--- config.mk ---
export PLATFORM = ihp-sg13g2
export DESIGN_NAME = mem_port_arbiter_flat
export DESIGN_NICKNAME = d
export VERILOG_FILES = /design/src/rtl/mem_port_arbiter_pkg.sv /design/src/rtl/mem_port_arbiter_if.sv /design/src/rtl/mem_port_arbiter_rr_arbiter2.sv /design/src/rtl/mem_port_arbiter.sv /design/src/flat_wrapper.sv
export SDC_FILE = /design/constraint.sdc
export NUM_CORES = 1
export LEC_CHECK = 0
export ABC_AREA = 1
export BUFFER_PORTS_ARGS = -buffer_cell sg13g2_buf_2
export CAP_MARGIN = 20
export CORE_MARGIN = 20
export CORE_UTILIZATION = 52
export CTS_BUF_LIST = sg13g2_buf_8
export CTS_CLUSTER_SIZE = 7
export DETAILED_ROUTE_END_ITERATION = 8
export HOLD_SLACK_MARGIN = 0.03
export PLACE_DENSITY = 0.87
export SETUP_SLACK_MARGIN = 0.4
export SLEW_MARGIN = 20
export SYNTH_ARGS = -nofsm -noshare
export SYNTH_HDL_FRONTEND = slang
export SYNTH_SLANG_ARGS = --single-unit
--- constraint.sdc ---
create_clock -name clk_i -period 1.35 [get_ports clk_i]
set_input_delay 0.405 -clock clk_i [delete_from_list [all_inputs] [get_ports clk_i]]
set_output_delay 0.405 -clock clk_i [all_outputs]
set_load 0.05 [all_outputs]
--- src/rtl/mem_port_arbiter_pkg.sv ---
`default_nettype none
// ============================================================================
// Module      : mem_port_arbiter_pkg
// Description : Shared types and constants for the memory port arbiter.
//               Defines the arbiter FSM state encoding, the transaction
//               owner encoding and the request-vector bit positions.
// Revision    : 1.0 - initial release
// ============================================================================
package mem_port_arbiter_pkg;

    typedef enum logic [1:0] {
        ARB_IDLE      = 2'd0,
        ARB_ISSUE     = 2'd1,
        ARB_WAIT_RESP = 2'd2,
        ARB_RESP      = 2'd3
    } arb_state_t;

    typedef enum logic {
        OWNER_FETCH = 1'b0,
        OWNER_DATA  = 1'b1
    } arb_owner_t;

    // Bit positions inside the two-entry request vector.
    localparam int c_REQ_FETCH = 0;
    localparam int c_REQ_DATA  = 1;

endpackage : mem_port_arbiter_pkg
`default_nettype wire

--- src/rtl/mem_port_arbiter_if.sv ---
`default_nettype none
// ============================================================================
// Module      : mem_port_arbiter_if
// Description : Bundles the fetch requester, data requester and memory-side
//               handshake signals of the memory port arbiter.
//               master : arbiter view (drives grants, responses, memory bus)
//               slave  : environment view (requesters and memory model)
// Revision    : 1.0 - initial release
// ============================================================================
interface mem_port_arbiter_if #(
    parameter int ADDR_W = 32,
    parameter int DATA_W = 32
);
    // Fetch requester
    logic                  f_req_i;
    logic [ADDR_W-1:0]     f_addr_i;
    logic                  f_gnt_o;
    logic                  f_rvalid_o;
    logic [DATA_W-1:0]     f_rdata_o;
    logic                  f_err_o;
    // Load/store requester
    logic                  d_req_i;
    logic [ADDR_W-1:0]     d_addr_i;
    logic                  d_we_i;
    logic [DATA_W-1:0]     d_wdata_i;
    logic [DATA_W/8-1:0]   d_wstrb_i;
    logic                  d_gnt_o;
    logic                  d_rvalid_o;
    logic [DATA_W-1:0]     d_rdata_o;
    logic                  d_err_o;
    // Memory side
    logic                  mem_valid_o;
    logic [ADDR_W-1:0]     mem_addr_o;
    logic                  mem_we_o;
    logic [DATA_W-1:0]     mem_wdata_o;
    logic [DATA_W/8-1:0]   mem_wstrb_o;
    logic                  mem_ready_i;
    logic                  mem_rvalid_i;
    logic [DATA_W-1:0]     mem_rdata_i;
    // Status
    logic                  busy_o;

    modport master (
        input  f_req_i, f_addr_i,
        input  d_req_i, d_addr_i, d_we_i, d_wdata_i, d_wstrb_i,
        input  mem_ready_i, mem_rvalid_i, mem_rdata_i,
        output f_gnt_o, f_rvalid_o, f_rdata_o, f_err_o,
        output d_gnt_o, d_rvalid_o, d_rdata_o, d_err_o,
        output mem_valid_o, mem_addr_o, mem_we_o, mem_wdata_o, mem_wstrb_o,
        output busy_o
    );

    modport slave (
        output f_req_i, f_addr_i,
        output d_req_i, d_addr_i, d_we_i, d_wdata_i, d_wstrb_i,
        output mem_ready_i, mem_rvalid_i, mem_rdata_i,
        input  f_gnt_o, f_rvalid_o, f_rdata_o, f_err_o,
        input  d_gnt_o, d_rvalid_o, d_rdata_o, d_err_o,
        input  mem_valid_o, mem_addr_o, mem_we_o, mem_wdata_o, mem_wstrb_o,
        input  busy_o
    );

endinterface : mem_port_arbiter_if
`default_nettype wire

--- src/rtl/mem_port_arbiter_rr_arbiter2.sv ---
`default_nettype none
// ============================================================================
// Module      : rr_arbiter2
// Description : Combinational two-way round-robin pick.
//               req[0] = fetch, req[1] = data.
//               When both request, the one that did not own the previous
//               transaction wins; a lone requester always wins.
// Ports       : req        - request vector
//               last_owner - owner of the most recent grant
//               winner     - selected requester (valid when any = 1)
//               any        - at least one request pending
// Revision    : 1.0 - initial release
// ============================================================================
module rr_arbiter2
    import mem_port_arbiter_pkg::*;
(
    input  wire logic [1:0] req,
    input  arb_owner_t      last_owner,
    output arb_owner_t      winner,
    output logic            any
);

    always_comb begin
        winner = OWNER_FETCH;
        if (req[c_REQ_FETCH] && req[c_REQ_DATA]) begin
            winner = (last_owner == OWNER_FETCH) ? OWNER_DATA : OWNER_FETCH;
        end else if (req[c_REQ_DATA]) begin
            winner = OWNER_DATA;
        end
    end

    assign any = |req;

endmodule : rr_arbiter2
`default_nettype wire

--- src/rtl/mem_port_arbiter.sv ---
`default_nettype none
// ============================================================================
// Module      : mem_port_arbiter
// Description : Shares one memory port between the instruction-fetch and the
//               load/store requesters. One transaction outstanding at a time,
//               round-robin selection, latched request fields, memory
//               valid/ready handshake, response (or timeout error) routed
//               back to the owning requester.
// Ports       : clk_i   - clock, all logic on posedge
//               reset_i - synchronous active-high reset
//               bus     - requester / memory / status signals (master view)
// Revision    : 1.0 - initial release
// ============================================================================
module mem_port_arbiter
    import mem_port_arbiter_pkg::*;
#(
    parameter int ADDR_W         = 32,
    parameter int DATA_W         = 32,
    parameter int TIMEOUT_CYCLES = 255
) (
    input  wire logic           clk_i,
    input  wire logic           reset_i,
    mem_port_arbiter_if.master  bus
);

    localparam int          c_STRB_W  = DATA_W / 8;
    localparam logic [31:0] c_TIMEOUT = 32'(TIMEOUT_CYCLES);

    arb_state_t             r_state;
    arb_owner_t             r_last_owner;
    arb_owner_t             r_owner;
    logic [ADDR_W-1:0]      r_addr;
    logic                   r_we;
    logic [DATA_W-1:0]      r_wdata;
    logic [c_STRB_W-1:0]    r_wstrb;
    logic [7:0]             r_cnt;
    logic                   r_f_rvalid;
    logic [DATA_W-1:0]      r_f_rdata;
    logic                   r_f_err;
    logic                   r_d_rvalid;
    logic [DATA_W-1:0]      r_d_rdata;
    logic                   r_d_err;

    logic [1:0]             w_req;
    arb_owner_t             w_winner;
    logic                   w_any;
    logic                   w_grant;
    logic                   w_timeout;
    logic                   w_resp_fire;
    logic [DATA_W-1:0]      w_resp_data;
    logic                   w_resp_err;

    assign w_req = {bus.d_req_i, bus.f_req_i};

    rr_arbiter2 u_rr (
        .req        (w_req),
        .last_owner (r_last_owner),
        .winner     (w_winner),
        .any        (w_any)
    );

    // Grant is decided in the same cycle the request is seen in IDLE, so the
    // requester can release its request on the following edge.
    assign w_grant = (r_state == ARB_IDLE) && w_any && !reset_i;

    // The counter value r_cnt is the number of WAIT_RESP cycles already
    // completed; the timeout fires in the cycle whose increment would make the
    // counter reach TIMEOUT_CYCLES-1. Written as a >= so that
    // TIMEOUT_CYCLES = 1 still terminates on the first WAIT_RESP cycle.
    assign w_timeout = ({24'd0, r_cnt} + 32'd2) >= c_TIMEOUT;

    // A real response wins over a coincident timeout.
    assign w_resp_fire = (r_state == ARB_WAIT_RESP) && (bus.mem_rvalid_i || w_timeout);
    assign w_resp_data = bus.mem_rvalid_i ? bus.mem_rdata_i : '0;
    assign w_resp_err  = !bus.mem_rvalid_i;

    always_ff @(posedge clk_i) begin
        if (reset_i) begin
            r_state      <= ARB_IDLE;
            r_last_owner <= OWNER_DATA;
            r_owner      <= OWNER_FETCH;
            r_addr       <= '0;
            r_we         <= 1'b0;
            r_wdata      <= '0;
            r_wstrb      <= '0;
            r_cnt        <= '0;
            r_f_rvalid   <= 1'b0;
            r_f_rdata    <= '0;
            r_f_err      <= 1'b0;
            r_d_rvalid   <= 1'b0;
            r_d_rdata    <= '0;
            r_d_err      <= 1'b0;
        end else begin
            r_f_rvalid <= 1'b0;
            r_d_rvalid <= 1'b0;
            case (r_state)
                ARB_IDLE: begin
                    if (w_any) begin
                        r_owner      <= w_winner;
                        r_last_owner <= w_winner;
                        if (w_winner == OWNER_FETCH) begin
                            r_addr  <= bus.f_addr_i;
                            r_we    <= 1'b0;
                            r_wdata <= '0;
                            r_wstrb <= '1;
                        end else begin
                            r_addr  <= bus.d_addr_i;
                            r_we    <= bus.d_we_i;
                            r_wdata <= bus.d_wdata_i;
                            r_wstrb <= bus.d_wstrb_i;
                        end
                        r_state <= ARB_ISSUE;
                    end
                end
                ARB_ISSUE: begin
                    // No timeout here: the request is held until accepted.
                    if (bus.mem_ready_i) begin
                        r_cnt   <= '0;
                        r_state <= ARB_WAIT_RESP;
                    end
                end
                ARB_WAIT_RESP: begin
                    r_cnt <= r_cnt + 8'd1;
                    if (w_resp_fire) begin
                        // Only the owner's read-data/error registers change,
                        // so the other requester keeps its previous value.
                        if (r_owner == OWNER_FETCH) begin
                            r_f_rvalid <= 1'b1;
                            r_f_rdata  <= w_resp_data;
                            r_f_err    <= w_resp_err;
                        end else begin
                            r_d_rvalid <= 1'b1;
                            r_d_rdata  <= w_resp_data;
                            r_d_err    <= w_resp_err;
                        end
                        r_state <= ARB_RESP;
                    end
                end
                ARB_RESP: begin
                    r_state <= ARB_IDLE;
                end
                default: begin
                    r_state <= ARB_IDLE;
                end
            endcase
        end
    end

    assign bus.f_gnt_o     = w_grant && (w_winner == OWNER_FETCH);
    assign bus.d_gnt_o     = w_grant && (w_winner == OWNER_DATA);
    assign bus.f_rvalid_o  = r_f_rvalid;
    assign bus.f_rdata_o   = r_f_rdata;
    assign bus.f_err_o     = r_f_err;
    assign bus.d_rvalid_o  = r_d_rvalid;
    assign bus.d_rdata_o   = r_d_rdata;
    assign bus.d_err_o     = r_d_err;
    assign bus.mem_valid_o = (r_state == ARB_ISSUE);
    assign bus.mem_addr_o  = r_addr;
    assign bus.mem_we_o    = r_we;
    assign bus.mem_wdata_o = r_wdata;
    assign bus.mem_wstrb_o = r_wstrb;
    assign bus.busy_o      = (r_state != ARB_IDLE);

endmodule : mem_port_arbiter
`default_nettype wire
--- src/flat_wrapper.sv ---
// flat-port wrapper written by rule: the top's interface ports become plain ports
module mem_port_arbiter_flat import mem_port_arbiter_pkg::*;
#(
    parameter int ADDR_W         = 32,
    parameter int DATA_W         = 32,
    parameter int TIMEOUT_CYCLES = 255
)
  (clk_i, reset_i, bus_f_req_i, bus_f_addr_i, bus_d_req_i, bus_d_addr_i, bus_d_we_i, bus_d_wdata_i, bus_d_wstrb_i, bus_mem_ready_i, bus_mem_rvalid_i, bus_mem_rdata_i, bus_f_gnt_o, bus_f_rvalid_o, bus_f_rdata_o, bus_f_err_o, bus_d_gnt_o, bus_d_rvalid_o, bus_d_rdata_o, bus_d_err_o, bus_mem_valid_o, bus_mem_addr_o, bus_mem_we_o, bus_mem_wdata_o, bus_mem_wstrb_o, bus_busy_o);
  mem_port_arbiter_if #(.ADDR_W(ADDR_W), .DATA_W(DATA_W)) bus_i ();
  input  wire logic clk_i;
  input  wire logic reset_i;
  input wire logic [$bits(bus_i.f_req_i)-1:0] bus_f_req_i;
  input wire logic [$bits(bus_i.f_addr_i)-1:0] bus_f_addr_i;
  input wire logic [$bits(bus_i.d_req_i)-1:0] bus_d_req_i;
  input wire logic [$bits(bus_i.d_addr_i)-1:0] bus_d_addr_i;
  input wire logic [$bits(bus_i.d_we_i)-1:0] bus_d_we_i;
  input wire logic [$bits(bus_i.d_wdata_i)-1:0] bus_d_wdata_i;
  input wire logic [$bits(bus_i.d_wstrb_i)-1:0] bus_d_wstrb_i;
  input wire logic [$bits(bus_i.mem_ready_i)-1:0] bus_mem_ready_i;
  input wire logic [$bits(bus_i.mem_rvalid_i)-1:0] bus_mem_rvalid_i;
  input wire logic [$bits(bus_i.mem_rdata_i)-1:0] bus_mem_rdata_i;
  output wire logic [$bits(bus_i.f_gnt_o)-1:0] bus_f_gnt_o;
  output wire logic [$bits(bus_i.f_rvalid_o)-1:0] bus_f_rvalid_o;
  output wire logic [$bits(bus_i.f_rdata_o)-1:0] bus_f_rdata_o;
  output wire logic [$bits(bus_i.f_err_o)-1:0] bus_f_err_o;
  output wire logic [$bits(bus_i.d_gnt_o)-1:0] bus_d_gnt_o;
  output wire logic [$bits(bus_i.d_rvalid_o)-1:0] bus_d_rvalid_o;
  output wire logic [$bits(bus_i.d_rdata_o)-1:0] bus_d_rdata_o;
  output wire logic [$bits(bus_i.d_err_o)-1:0] bus_d_err_o;
  output wire logic [$bits(bus_i.mem_valid_o)-1:0] bus_mem_valid_o;
  output wire logic [$bits(bus_i.mem_addr_o)-1:0] bus_mem_addr_o;
  output wire logic [$bits(bus_i.mem_we_o)-1:0] bus_mem_we_o;
  output wire logic [$bits(bus_i.mem_wdata_o)-1:0] bus_mem_wdata_o;
  output wire logic [$bits(bus_i.mem_wstrb_o)-1:0] bus_mem_wstrb_o;
  output wire logic [$bits(bus_i.busy_o)-1:0] bus_busy_o;
  assign bus_i.f_req_i = bus_f_req_i;
  assign bus_i.f_addr_i = bus_f_addr_i;
  assign bus_i.d_req_i = bus_d_req_i;
  assign bus_i.d_addr_i = bus_d_addr_i;
  assign bus_i.d_we_i = bus_d_we_i;
  assign bus_i.d_wdata_i = bus_d_wdata_i;
  assign bus_i.d_wstrb_i = bus_d_wstrb_i;
  assign bus_i.mem_ready_i = bus_mem_ready_i;
  assign bus_i.mem_rvalid_i = bus_mem_rvalid_i;
  assign bus_i.mem_rdata_i = bus_mem_rdata_i;
  assign bus_f_gnt_o = bus_i.f_gnt_o;
  assign bus_f_rvalid_o = bus_i.f_rvalid_o;
  assign bus_f_rdata_o = bus_i.f_rdata_o;
  assign bus_f_err_o = bus_i.f_err_o;
  assign bus_d_gnt_o = bus_i.d_gnt_o;
  assign bus_d_rvalid_o = bus_i.d_rvalid_o;
  assign bus_d_rdata_o = bus_i.d_rdata_o;
  assign bus_d_err_o = bus_i.d_err_o;
  assign bus_mem_valid_o = bus_i.mem_valid_o;
  assign bus_mem_addr_o = bus_i.mem_addr_o;
  assign bus_mem_we_o = bus_i.mem_we_o;
  assign bus_mem_wdata_o = bus_i.mem_wdata_o;
  assign bus_mem_wstrb_o = bus_i.mem_wstrb_o;
  assign bus_busy_o = bus_i.busy_o;
  mem_port_arbiter #(.ADDR_W(ADDR_W), .DATA_W(DATA_W), .TIMEOUT_CYCLES(TIMEOUT_CYCLES)) u_core (.clk_i(clk_i), .reset_i(reset_i), .bus(bus_i));
endmodule
==> results of run 1 <==
-- logic make-up after synthesis --
group / share of synthesized area (%)
AND/OR/NAND/NOR: 29.2
buffers and inverters: 8.94
flip-flops: 55.8
AO/OA/AOI/OAI: 6.07
other: 0.0554
-- timing repair --
item / in CTS
gates resized for setup: 474
pin swaps: 50
hold buffers: 0
hold endpoints to repair: 0
setup buffers: 107
setup endpoints to repair: 284
-- metrics by stage --
stage	setup TNS, ns	hold slack [ns]	util [%]	setup slack, ns
2_1_floorplan	0	0.280	-	0.0552
3_3_place_gp	-1.71	0.281	71.1	-0.0830
3_5_place_dp	-2.44	0.286	71.1	-0.124
4_1_cts	-0.0153	0.245	90.8	-0.00928
-- synth_stat cells --
master      n
a221oi_1    4
nand2_2     4
a21oi_1    18
nor2_1     64
nand2b_1    1
buf_1      40
inv_1      85
a22oi_1    13
a21o_1      1
nand3_1    84
tiehi       1
inv_2       3
buf_16      1
and2_1      1
nor2_2     27
nand2_1   207
o21ai_1    43
nand3b_1    1
buf_4       8
nor3_1      5
inv_4       1
nor2b_1    23
nand4_1    41
buf_8       6
dfrbpq_1  149
a21oi_2     2
nor4_1      2
buf_2       9
==> results.tsv, run 1 <==
metric	value	unit
synth_top_area_share	55.8	%
flow.stopped_at	global routing (5_1_grt)	
gp_congestion	0.653	
worstEpCategory	register input	
hpwl	27.7	mm
place_inst	1319	
synth_cell_types	28	
grt_max_degree	17	
yosys.area.top_type	dfrbpq_1	
fp.dieH	199	um
cts.sinks	149	
syn_area_per_cell	15.5	um^2
synth_cells	844	
cts_htree_levels	5	
ys_ff_latch	149	
place_area	17500	um^2
rows	41	
cts_buffer_depth	3	
run_status	aborted with a tool error	
yosysWarnings	1	
io_pins	280	
grt_worst_setup_endpoint	u_core.r_owner$_SDFFE_PP0P_/D	
error	[ERROR DPL-0038] Utilization greater than 100%, impossible to legalize	
cts_made_buffers	49	
cts_root_buf	buf_8	
ys_top_cells_by_area	dfrbpq_1, nand2_1, nand3_1, nor2_1, inv_1	
start_util	53.3	%
portBuffers	279	
syn_area	13100	um^2
seq_area_frac_synth	55.8	%
die_w	199	um
==> run 2: changes to the inputs <==
- CORE_UTILIZATION: 52 -> 40
- CTS_BUF_LIST: sg13g2_buf_8 -> default
- CTS_CLUSTER_SIZE: 7 -> default
- HOLD_SLACK_MARGIN: 0.03 -> default
- PLACE_DENSITY: 0.87 -> default
- PLACE_DENSITY_LB_ADDON: default -> 0.15
- SETUP_SLACK_MARGIN: 0.4 -> default
==> run 2 against run 1 <==
  * The flow now finishes, with violations (max-fanout violations, negative setup slack)
  * Synthesized cell count is the same
  * Area after synthesis unchanged
==> results.tsv, run 2 <==
metric	value	unit
synth_top_area_share	55.8	%
total_power	12900	uW
synth_cell_types	28	
core	32100	um^2
vias	6966	
yosysMostFrequentCell	nand2_1	
drt_iter0_drc	277	
track_usage	9.21	%
rrSetupSlack	0.11	ns
clkTransAtPathRegs	0.03	ns
grt_pass1_vias	7328	
layout_common_cells	buf_2, nand2_1, tiehi	
crit-reg2reg-launch	u_core.r_state[1]$_SDFFE_PP0P_	
nets	1518	
area_growth	44.1	%
wl_per_cell	24.4	um
antenna_cells	0	
arrival	1.01	ns
via_per_inst	5.02	
drc	0	
grt_remaining_overflow	0	
tritoncts	done	
ys_top_cells_by_area	dfrbpq_1, nand2_1, nand3_1, nor2_1, inv_1	
finClkSkew	0.00688	ns
final_common_cell	buf_2	
grt_max_degree	17	
cts.sinks	149	
run_status	finished with violations	
firstDrtPassIters	4	
drv_fanout	1	
worstSetupPathType	reg2out	
yosys.area.top_type	dfrbpq_1	
totalWireLength	33.9	mm
cp_num_cells	4	
cp_slowest_stage_delay	0.19	ns
seq_area_frac_synth	55.8	%
cts_root_buf	buf_8	
wl_metal4	880	um
antenna_found_initial	0	
powerDensity	682	nW/um^2
min_path_cells	3	
grt_pass1_wl	50.1	mm
place_ws	-0.106	ns
dieArea	48800	um^2
start_util	40.8	%
fin_crit	1.41	ns
power.leakage	0.938	uW
critPathCaptureType	primary output	
maxSlewViolCount	0	
hold_slack	0.197	ns
r2r_cells	8	
drive_gt1_share	29.1	%
cp-start-kind	register	
rows	47	
cp_top_family	simple AND/OR/NAND/NOR gates	
wl_metal2	17.2	mm
top_layer_used	Metal4	
required	0.95	ns
syn_area_per_cell	15.5	um^2
netlist_top_cells_count	nand2_1, dfrbpq_1, inv_1	
io_pins	280	
yosysWarnings	1	
maxCapViolations	0	
tapCellCount	0	
rsz0062_at_grt	yes	
place_inst	1324	
path_max_fanout	3	
ys.flop_type	dfrbpq_1	
slowest_stage	dfrbpq_2	
final_cells	1388	
min_from	bus_d_addr_i[1]	
fp.dieH	221	um
metal3_length	15.8	mm
hpwl	27.9	mm
fill_cells	1793	
cts_buffer_depth	3	
synth_cells	844	
holdPathEnd	u_core.bus.mem_addr_o[1]$_SDFFE_PP0P_	
clkLatencyLatePin	0.37	ns
violations	max-fanout violations, negative setup slack	
antenna_left	0	
layout_setup_ws	-0.0609	ns
finalCritPeriodShare	105	%
path_buf_inv	1	
path_cells	nor2_2 -> o21ai_1 -> nor3_2 -> buf_8	
hold_class	in2reg	
gp_congestion	0.604	
syn_area	13100	um^2
hold_violations	0	
r2r_end	u_core.bus.mem_addr_o[28]$_SDFFE_PP0P_	
tightest_slew	0.221	ns
ys_ff_latch	149	
fmax	709	MHz
portBuffers	279	
slew_headroom	91.2	%
cts_made_buffers	49	
setup_viol	2	
cts_htree_levels	5	
peakVddDrop	0.0120	V
die_w	221	um
[run 2: worst max-delay path by stage]
stage | start | end | slack [ns]
3_5_place_dp | bus_f_req_i | u_core.bus.mem_addr_o[28]$_SDFFE_PP0P_ | -0.11
6_report | u_core.r_state[1]$_SDFFE_PP0P_ | bus_f_gnt_o | -0.06
4_1_cts | u_core.r_state[1]$_SDFFE_PP0P_ | bus_f_gnt_o | -0.09
2_1_floorplan | bus_d_req_i | bus_d_gnt_o | 0.04
5_1_grt | u_core.r_last_owner$_SDFFE_PP1P_ | bus_d_gnt_o | -0.16
3_3_place_gp | bus_f_req_i | u_core.bus.mem_addr_o[28]$_SDFFE_PP0P_ | -0.07
[run 2: metal layers]
| layer | vias to the layer above | global-route usage [%] |
|---|---|---|
| Metal5 | - | 0 |
| Metal4 | 0 | 0 |
| Metal3 | 135 | 15.7 |
| Metal2 | 3061 | 21.8 |
| Metal1 | 3770 | - |
[run 2: where the power goes]
| group | switching (uW) | internal [uW] |
|---|---|---|
| Combinational | 940 | 476 |
| Clock | 1540 | 3530 |
| Sequential | 81.5 | 6290 |
[run 2: area by class of cell]
type	count	area [um^2]	area share [%]
timing repair buffer	400	3790	20.1
inverter	89	497	2.64
multi-input combinational	541	4620	24.5
sequential	149	7300	38.7
clock inverter	11	59.9	0.317
clock buffer	49	1500	7.97
tie	149	1080	5.73
[run 2: cell families (layout without fill, tap and decap cells)]
| logic type | count (synthesis) | count (layout) | synth area share, % |
|---|---|---|---|
| other | 1 | 149 | 0.0554 |
| flip-flops | 149 | 149 | 55.8 |
| AND/OR/NAND/NOR | 460 | 460 | 29.2 |
| buffers and inverters | 153 | 549 | 8.94 |
| AO/OA/AOI/OAI | 81 | 81 | 6.07 |
[run 2: per-stage QoR]
| stage | setup TNS [ns] | utilization, % | instance area (um^2) |
|---|---|---|---|
| 2_1_floorplan | 0 | - | 14200 |
| 3_3_place_gp | -0.716 | 53.7 | 17200 |
| 3_5_place_dp | -1.45 | 53.7 | 17200 |
| 4_1_cts | -0.168 | 58.7 | 18800 |
| 5_1_grt | -0.306 | 58.8 | 18900 |
| 6_report | -0.121 | 58.8 | 18900 |
[run 2: timing repair]
action,4_1_cts,5_1_grt
endpoints found under the setup margin,2,3
gates resized for setup,8,4
setup buffers,0,4
hold buffers,0,0
[run 2: worst min-delay path, cell delays in order]
cell     delay (ns)
buf_2          0.06
nand2_1        0.03
o21ai_1        0.04
No activity file was read; power rests on OpenSTA's default activity.
==> run 3: changes to the inputs <==
- PLACE_DENSITY: default -> 0.71
- PLACE_DENSITY_LB_ADDON: 0.15 -> default
==> run 3 against run 2 <==
  * The flow still finishes with violations (max-fanout violations, negative setup slack)
  * Clock skew is 0.0014 ns higher
  * Worst setup slack worse by 0.041 ns
  * Maximum frequency down 2.8%
  * Non-clock buffer count grew 2
  * Wire length barely moved
  * Die area unchanged
  * Core utilization is 0.068 points lower
  * Sequential power about the same
  * Critical endpoint unchanged
==> results.tsv, run 3 (synthesized netlist as in run 2, its figures left out) <==
metric	value	unit
run_status	finished with violations	
violations	max-fanout violations, negative setup slack	
tightest_slew	0.303	ns
clkTransAtPathRegs	0.03	ns
hold_slack	0.198	ns
cts.sinks	149	
antenna_cells	0	
clkLatencyLatePin	0.37	ns
via_per_inst	5.10	
grt_max_degree	17	
cts_buffer_depth	3	
wl_per_cell	24.4	um
finalCritPeriodShare	108	%
cts_made_buffers	49	
layout_common_cells	buf_2, nand2_1, tiehi	
hold_class	in2reg	
nets	1520	
r2r_cells	10	
peakVddDrop	0.00873	V
start_util	40.8	%
rows	47	
die_w	221	um
antenna_found_initial	0	
firstDrtPassIters	5	
layout_setup_ws	-0.102	ns
powerDensity	682	nW/um^2
gp_congestion	0.623	
r2r_end	u_core.bus.d_rdata_o[13]$_SDFFE_PP0P_	
io_pins	280	
vias	7084	
cts_htree_levels	5	
core	32100	um^2
totalWireLength	33.9	mm
holdPathEnd	u_core.bus.mem_addr_o[27]$_SDFFE_PP0P_	
rrSetupSlack	0.12	ns
grt_pass1_vias	7377	
maxSlewViolCount	0	
rsz0062_at_grt	yes	
fmax	689	MHz
drive_gt1_share	29.6	%
place_ws	-0.110	ns
hpwl	27.7	mm
maxCapViolations	0	
arrival	1.05	ns
tapCellCount	0	
tritoncts	done	
min_from	bus_d_addr_i[27]	
min_path_cells	3	
power.leakage	0.948	uW
final_common_cell	buf_2	
cts_root_buf	buf_8	
hold_violations	0	
setup_viol	2	
path_max_fanout	3	
cp-start-kind	register	
worstSetupPathType	reg2out	
grt_remaining_overflow	0	
drc	0	
required	0.95	ns
drv_fanout	1	
fp.dieH	221	um
track_usage	9.15	%
drt_iter0_drc	344	
slew_headroom	87.9	%
finClkSkew	0.00826	ns
cts_hold_buffers	0	
grt_pass1_wl	50.2	mm
portBuffers	279	
fin_crit	1.45	ns
dieArea	48800	um^2
critPathCaptureType	primary output	
area_growth	43.9	%
crit-reg2reg-launch	u_core.r_cnt[3]$_SDFFE_PP0P_	
fin_util	58.8	%
antenna_left	0	
run 3: how the worst max path moves through the flow:
stage                                         startpoint                                 endpoint  slack (ns)  cells past startpoint
after detailed placement                     bus_d_req_i  u_core.bus.mem_wdata_o[24]$_SDFFE_PP0P_       -0.11                     11
after floorplan                              bus_d_req_i                              bus_d_gnt_o        0.04                      8
final                     u_core.r_state[1]$_SDFFE_PP0P_                              bus_f_gnt_o       -0.10                      5
after CTS                 u_core.r_state[1]$_SDFFE_PP0P_                              bus_f_gnt_o       -0.12                      5
after global placement                       bus_d_req_i   u_core.bus.mem_addr_o[29]$_SDFFE_PP0P_       -0.07                      9
after global routing      u_core.r_state[1]$_SDFFE_PP0P_                              bus_f_gnt_o       -0.19                      5
run 3: worst max-delay path, stage by stage, from the launching register on:
cell,delay (ns)
dfrbpq_2,0.19
nor2_2,0.08
o21ai_1,0.10
nor3_2,0.09
buf_2,0.12
buf_8,0.09
run 3: cell type report:
type | count | area, um^2
fill | 1762 | 13200
sequential | 149 | 7300
multi-input combinational | 541 | 4620
timing repair buffer | 402 | 3770
clock buffer | 49 | 1500
tie | 149 | 1080
inverter | 89 | 497
clock inverter | 11 | 59.9
run 3: where the power goes:
group | internal, uW | total (uW) | switching, uW
registers | 6290 | 6370 | 85.8
clock network | 3530 | 5080 | 1540
logic | 468 | 1400 | 934
total | 10300 | 12900 | 2560
run 3: metal layers:
| layer | vias to the layer above | wire (um) | global-route usage (%) | part of all wire [%] |
|---|---|---|---|---|
| Metal1 | 3770 | - | - | - |
| Metal2 | 3143 | 17200 | 22.4 | 51 |
| Metal3 | 171 | 15400 | 14.9 | 45 |
| Metal4 | 0 | 1340 | 0.100 | 3.9 |
| Metal5 | - | 0 | 0 | 0 |
run 3: through the flow:
step	setup TNS (ns)	instance area (um^2)	instances	power, uW
after global routing	-0.399	18800	1390	13300
after detailed placement	-2.66	17200	1323	7790
final	-0.204	18800	1390	12900
after global placement	-1.67	17200	1323	7770
after floorplan	0	14200	992	7230
after CTS	-0.219	18800	1384	12900
run 3: repair_timing:
| item | 4_1_cts | 5_1_grt |
|---|---|---|
| gates resized for setup | 8 | 5 |
| setup buffers | 1 | 6 |
| pin swaps | 0 | 4 |
| setup endpoints to repair | 2 | 38 |
==> run 4: changes to the inputs <==
- SKIP_LAST_GASP: default -> 1
==> run 4 against run 3 <==
  * Hold slack is essentially flat
  * Clock-buffer cell count is the same
  * Combinational power is essentially flat
  * The flow still finishes with violations (max-fanout violations, negative setup slack)
  * Core utilization is essentially flat
  * Largest power group unchanged
  * Critical endpoint unchanged
  * Die area is the same
  * Non-clock buffer count grew 1
==> results.tsv, run 4 (synthesized netlist as in run 2, its figures left out) <==
metric	value	unit
peakVddDrop	0.00874	V
r2r_end	u_core.bus.d_rdata_o[13]$_SDFFE_PP0P_	
place_area	17200	um^2
hold_violations	0	
drv_fanout	1	
tapCellCount	0	
seq_area	7300	um^2
powerDensity	682	nW/um^2
crit_path_end	bus_f_gnt_o	
die_w	221	um
stdcell_area	18800	um^2
drive_gt1_share	29.5	%
intPower	10300	uW
fin_util	58.8	%
cts_root_buf	buf_8	
hpwl	27.7	mm
via_per_inst	5.11	
rsz0062_at_grt	yes	
totalWireLength	34.0	mm
worstSetupPathType	reg2out	
cts_made_buffers	49	
fin_crit	1.45	ns
startpoint	u_core.r_state[0]$_SDFFE_PP0P_	
violations	max-fanout violations, negative setup slack	
gp_congestion	0.623	
combinationalPowerShare	10.9	%
vias	7105	
switchingPower	2560	uW
multi_input_area	4620	um^2
critPathCaptureType	primary output	
setup_viol	3	
firstDrtPassIters	4	
cts_htree_levels	5	
fill_cells	1761	
drc	0	
tightest_slew	0.285	ns
netSwitchingFraction	19.9	%
hold_class	in2reg	
final_common_cell	buf_2	
run_status	finished with violations	
wl_metal4	1.15	mm
finalCritPeriodShare	107	%
core	32100	um^2
portBuffers	279	
tritoncts	done	
drt_iter0_drc	341	
wl_metal2	17.3	mm
grt_max_degree	17	
maxCapViolations	0	
layout_setup_ws	-0.100	ns
r2r_cells	10	
antenna_left	0	
grt_pass1_vias	7370	
cts_buffer_depth	3	
maxSlewViolCount	0	
track_usage	9.12	%
antenna_found_initial	0	
fmax	690	MHz
fp.dieH	221	um
io_pins	280	
clkLatencyLatePin	0.37	ns
crit-reg2reg-launch	u_core.r_cnt[3]$_SDFFE_PP0P_	
dieArea	48800	um^2
antenna_cells	0	
path_max_fanout	3	
metal3_length	15.5	mm
power.leakage	0.948	uW
area_growth	44.0	%
p_clk_share	39.5	%
wl_per_cell	24.4	um
grt_pass1_wl	50.1	mm
grt_remaining_overflow	0	
arrival	1.05	ns
layout_common_cells	buf_2, nand2_1, tiehi	
finClkSkew	0.00713	ns
slew_headroom	88.6	%
rrSetupSlack	0.12	ns
cts.sinks	149	
p_seq_share	49.6	%
top_layer_used	Metal5	
rows	47	
nets	1521	
clkTransAtPathRegs	0.03	ns
required	0.95	ns
start_util	40.8	%
cp-start-kind	register	
-- run 4: changes by cell type in the layout (fill, tap and decap cells not counted) --
cell / change
buf_1: +1
-- run 4: final cells by class --
| cell class | count | area share, % |
|---|---|---|
| clock buffer | 49 | 7.98 |
| clock inverter | 11 | 0.318 |
| inverter | 89 | 2.64 |
| multi-input combinational | 541 | 24.5 |
| sequential | 149 | 38.8 |
| tie | 149 | 5.74 |
| timing repair buffer | 403 | 20.0 |
-- run 4: critical path: stages, from the launching register on --
cell and delay [ns]:
dfrbpq_2 0.19, nor2_2 0.08, o21ai_1 0.10, nor3_2 0.09, buf_2 0.12, buf_8 0.09
-- run 4: per-layer routing --
metal   GRT usage, %  vias to the layer above
Metal5             0                        -
Metal4         0.100                        2
Metal3          14.9                      166
Metal2          22.3                     3164
Metal1             -                     3773
-- run 4: through the flow --
| step | setup slack [ns] | std cells | power, uW | hold slack [ns] | setup TNS (ns) |
|---|---|---|---|---|---|
| after floorplan | 0.0376 | 992 | 7230 | 0.280 | 0 |
| after global placement | -0.0694 | 1323 | 7770 | 0.283 | -1.67 |
| after detailed placement | -0.110 | 1323 | 7790 | 0.285 | -2.66 |
| after CTS | -0.125 | 1384 | 12900 | 0.177 | -0.237 |
| after global routing | -0.183 | 1391 | 13300 | 0.178 | -0.458 |
| final | -0.100 | 1391 | 12900 | 0.198 | -0.208 |
-- run 4: worst min path at each step --
stage	startpoint	cells past startpoint	end	slack (ns)
final	bus_d_addr_i[27]	3	u_core.bus.mem_addr_o[27]$_SDFFE_PP0P_	0.20
after floorplan	u_core.r_cnt[5]$_SDFFE_PP0P_	2	u_core.r_cnt[5]$_SDFFE_PP0P_	0.28
after CTS	bus_d_addr_i[27]	3	u_core.bus.mem_addr_o[27]$_SDFFE_PP0P_	0.18
after global routing	bus_d_wdata_i[13]	3	u_core.bus.mem_wdata_o[13]$_SDFFE_PP0P_	0.18
after global placement	u_core.bus.mem_wdata_o[2]$_SDFFE_PP0P_	2	u_core.bus.mem_wdata_o[2]$_SDFFE_PP0P_	0.28
after detailed placement	u_core.bus.f_err_o$_SDFFE_PP0P_	2	u_core.bus.f_err_o$_SDFFE_PP0P_	0.29
-- run 4: what timing repair did --
item / in CTS / in global routing
setup buffers: 1 / 7
pin swaps: 0 / 5
endpoints found under the setup margin: 2 / 37
endpoints found under the hold margin: 0 / 0
gates resized for setup: 5 / 8
hold buffers: 0 / 0
-- run 4: power groups by stage --
stage	clock (uW)	combinational (uW)	sequential (uW)
global route	5370	1520	6380
CTS	5150	1390	6370
detailed placement	0	1370	6420
finish	5080	1400	6370
floorplan	0	483	6750
global placement	0	1360	6410
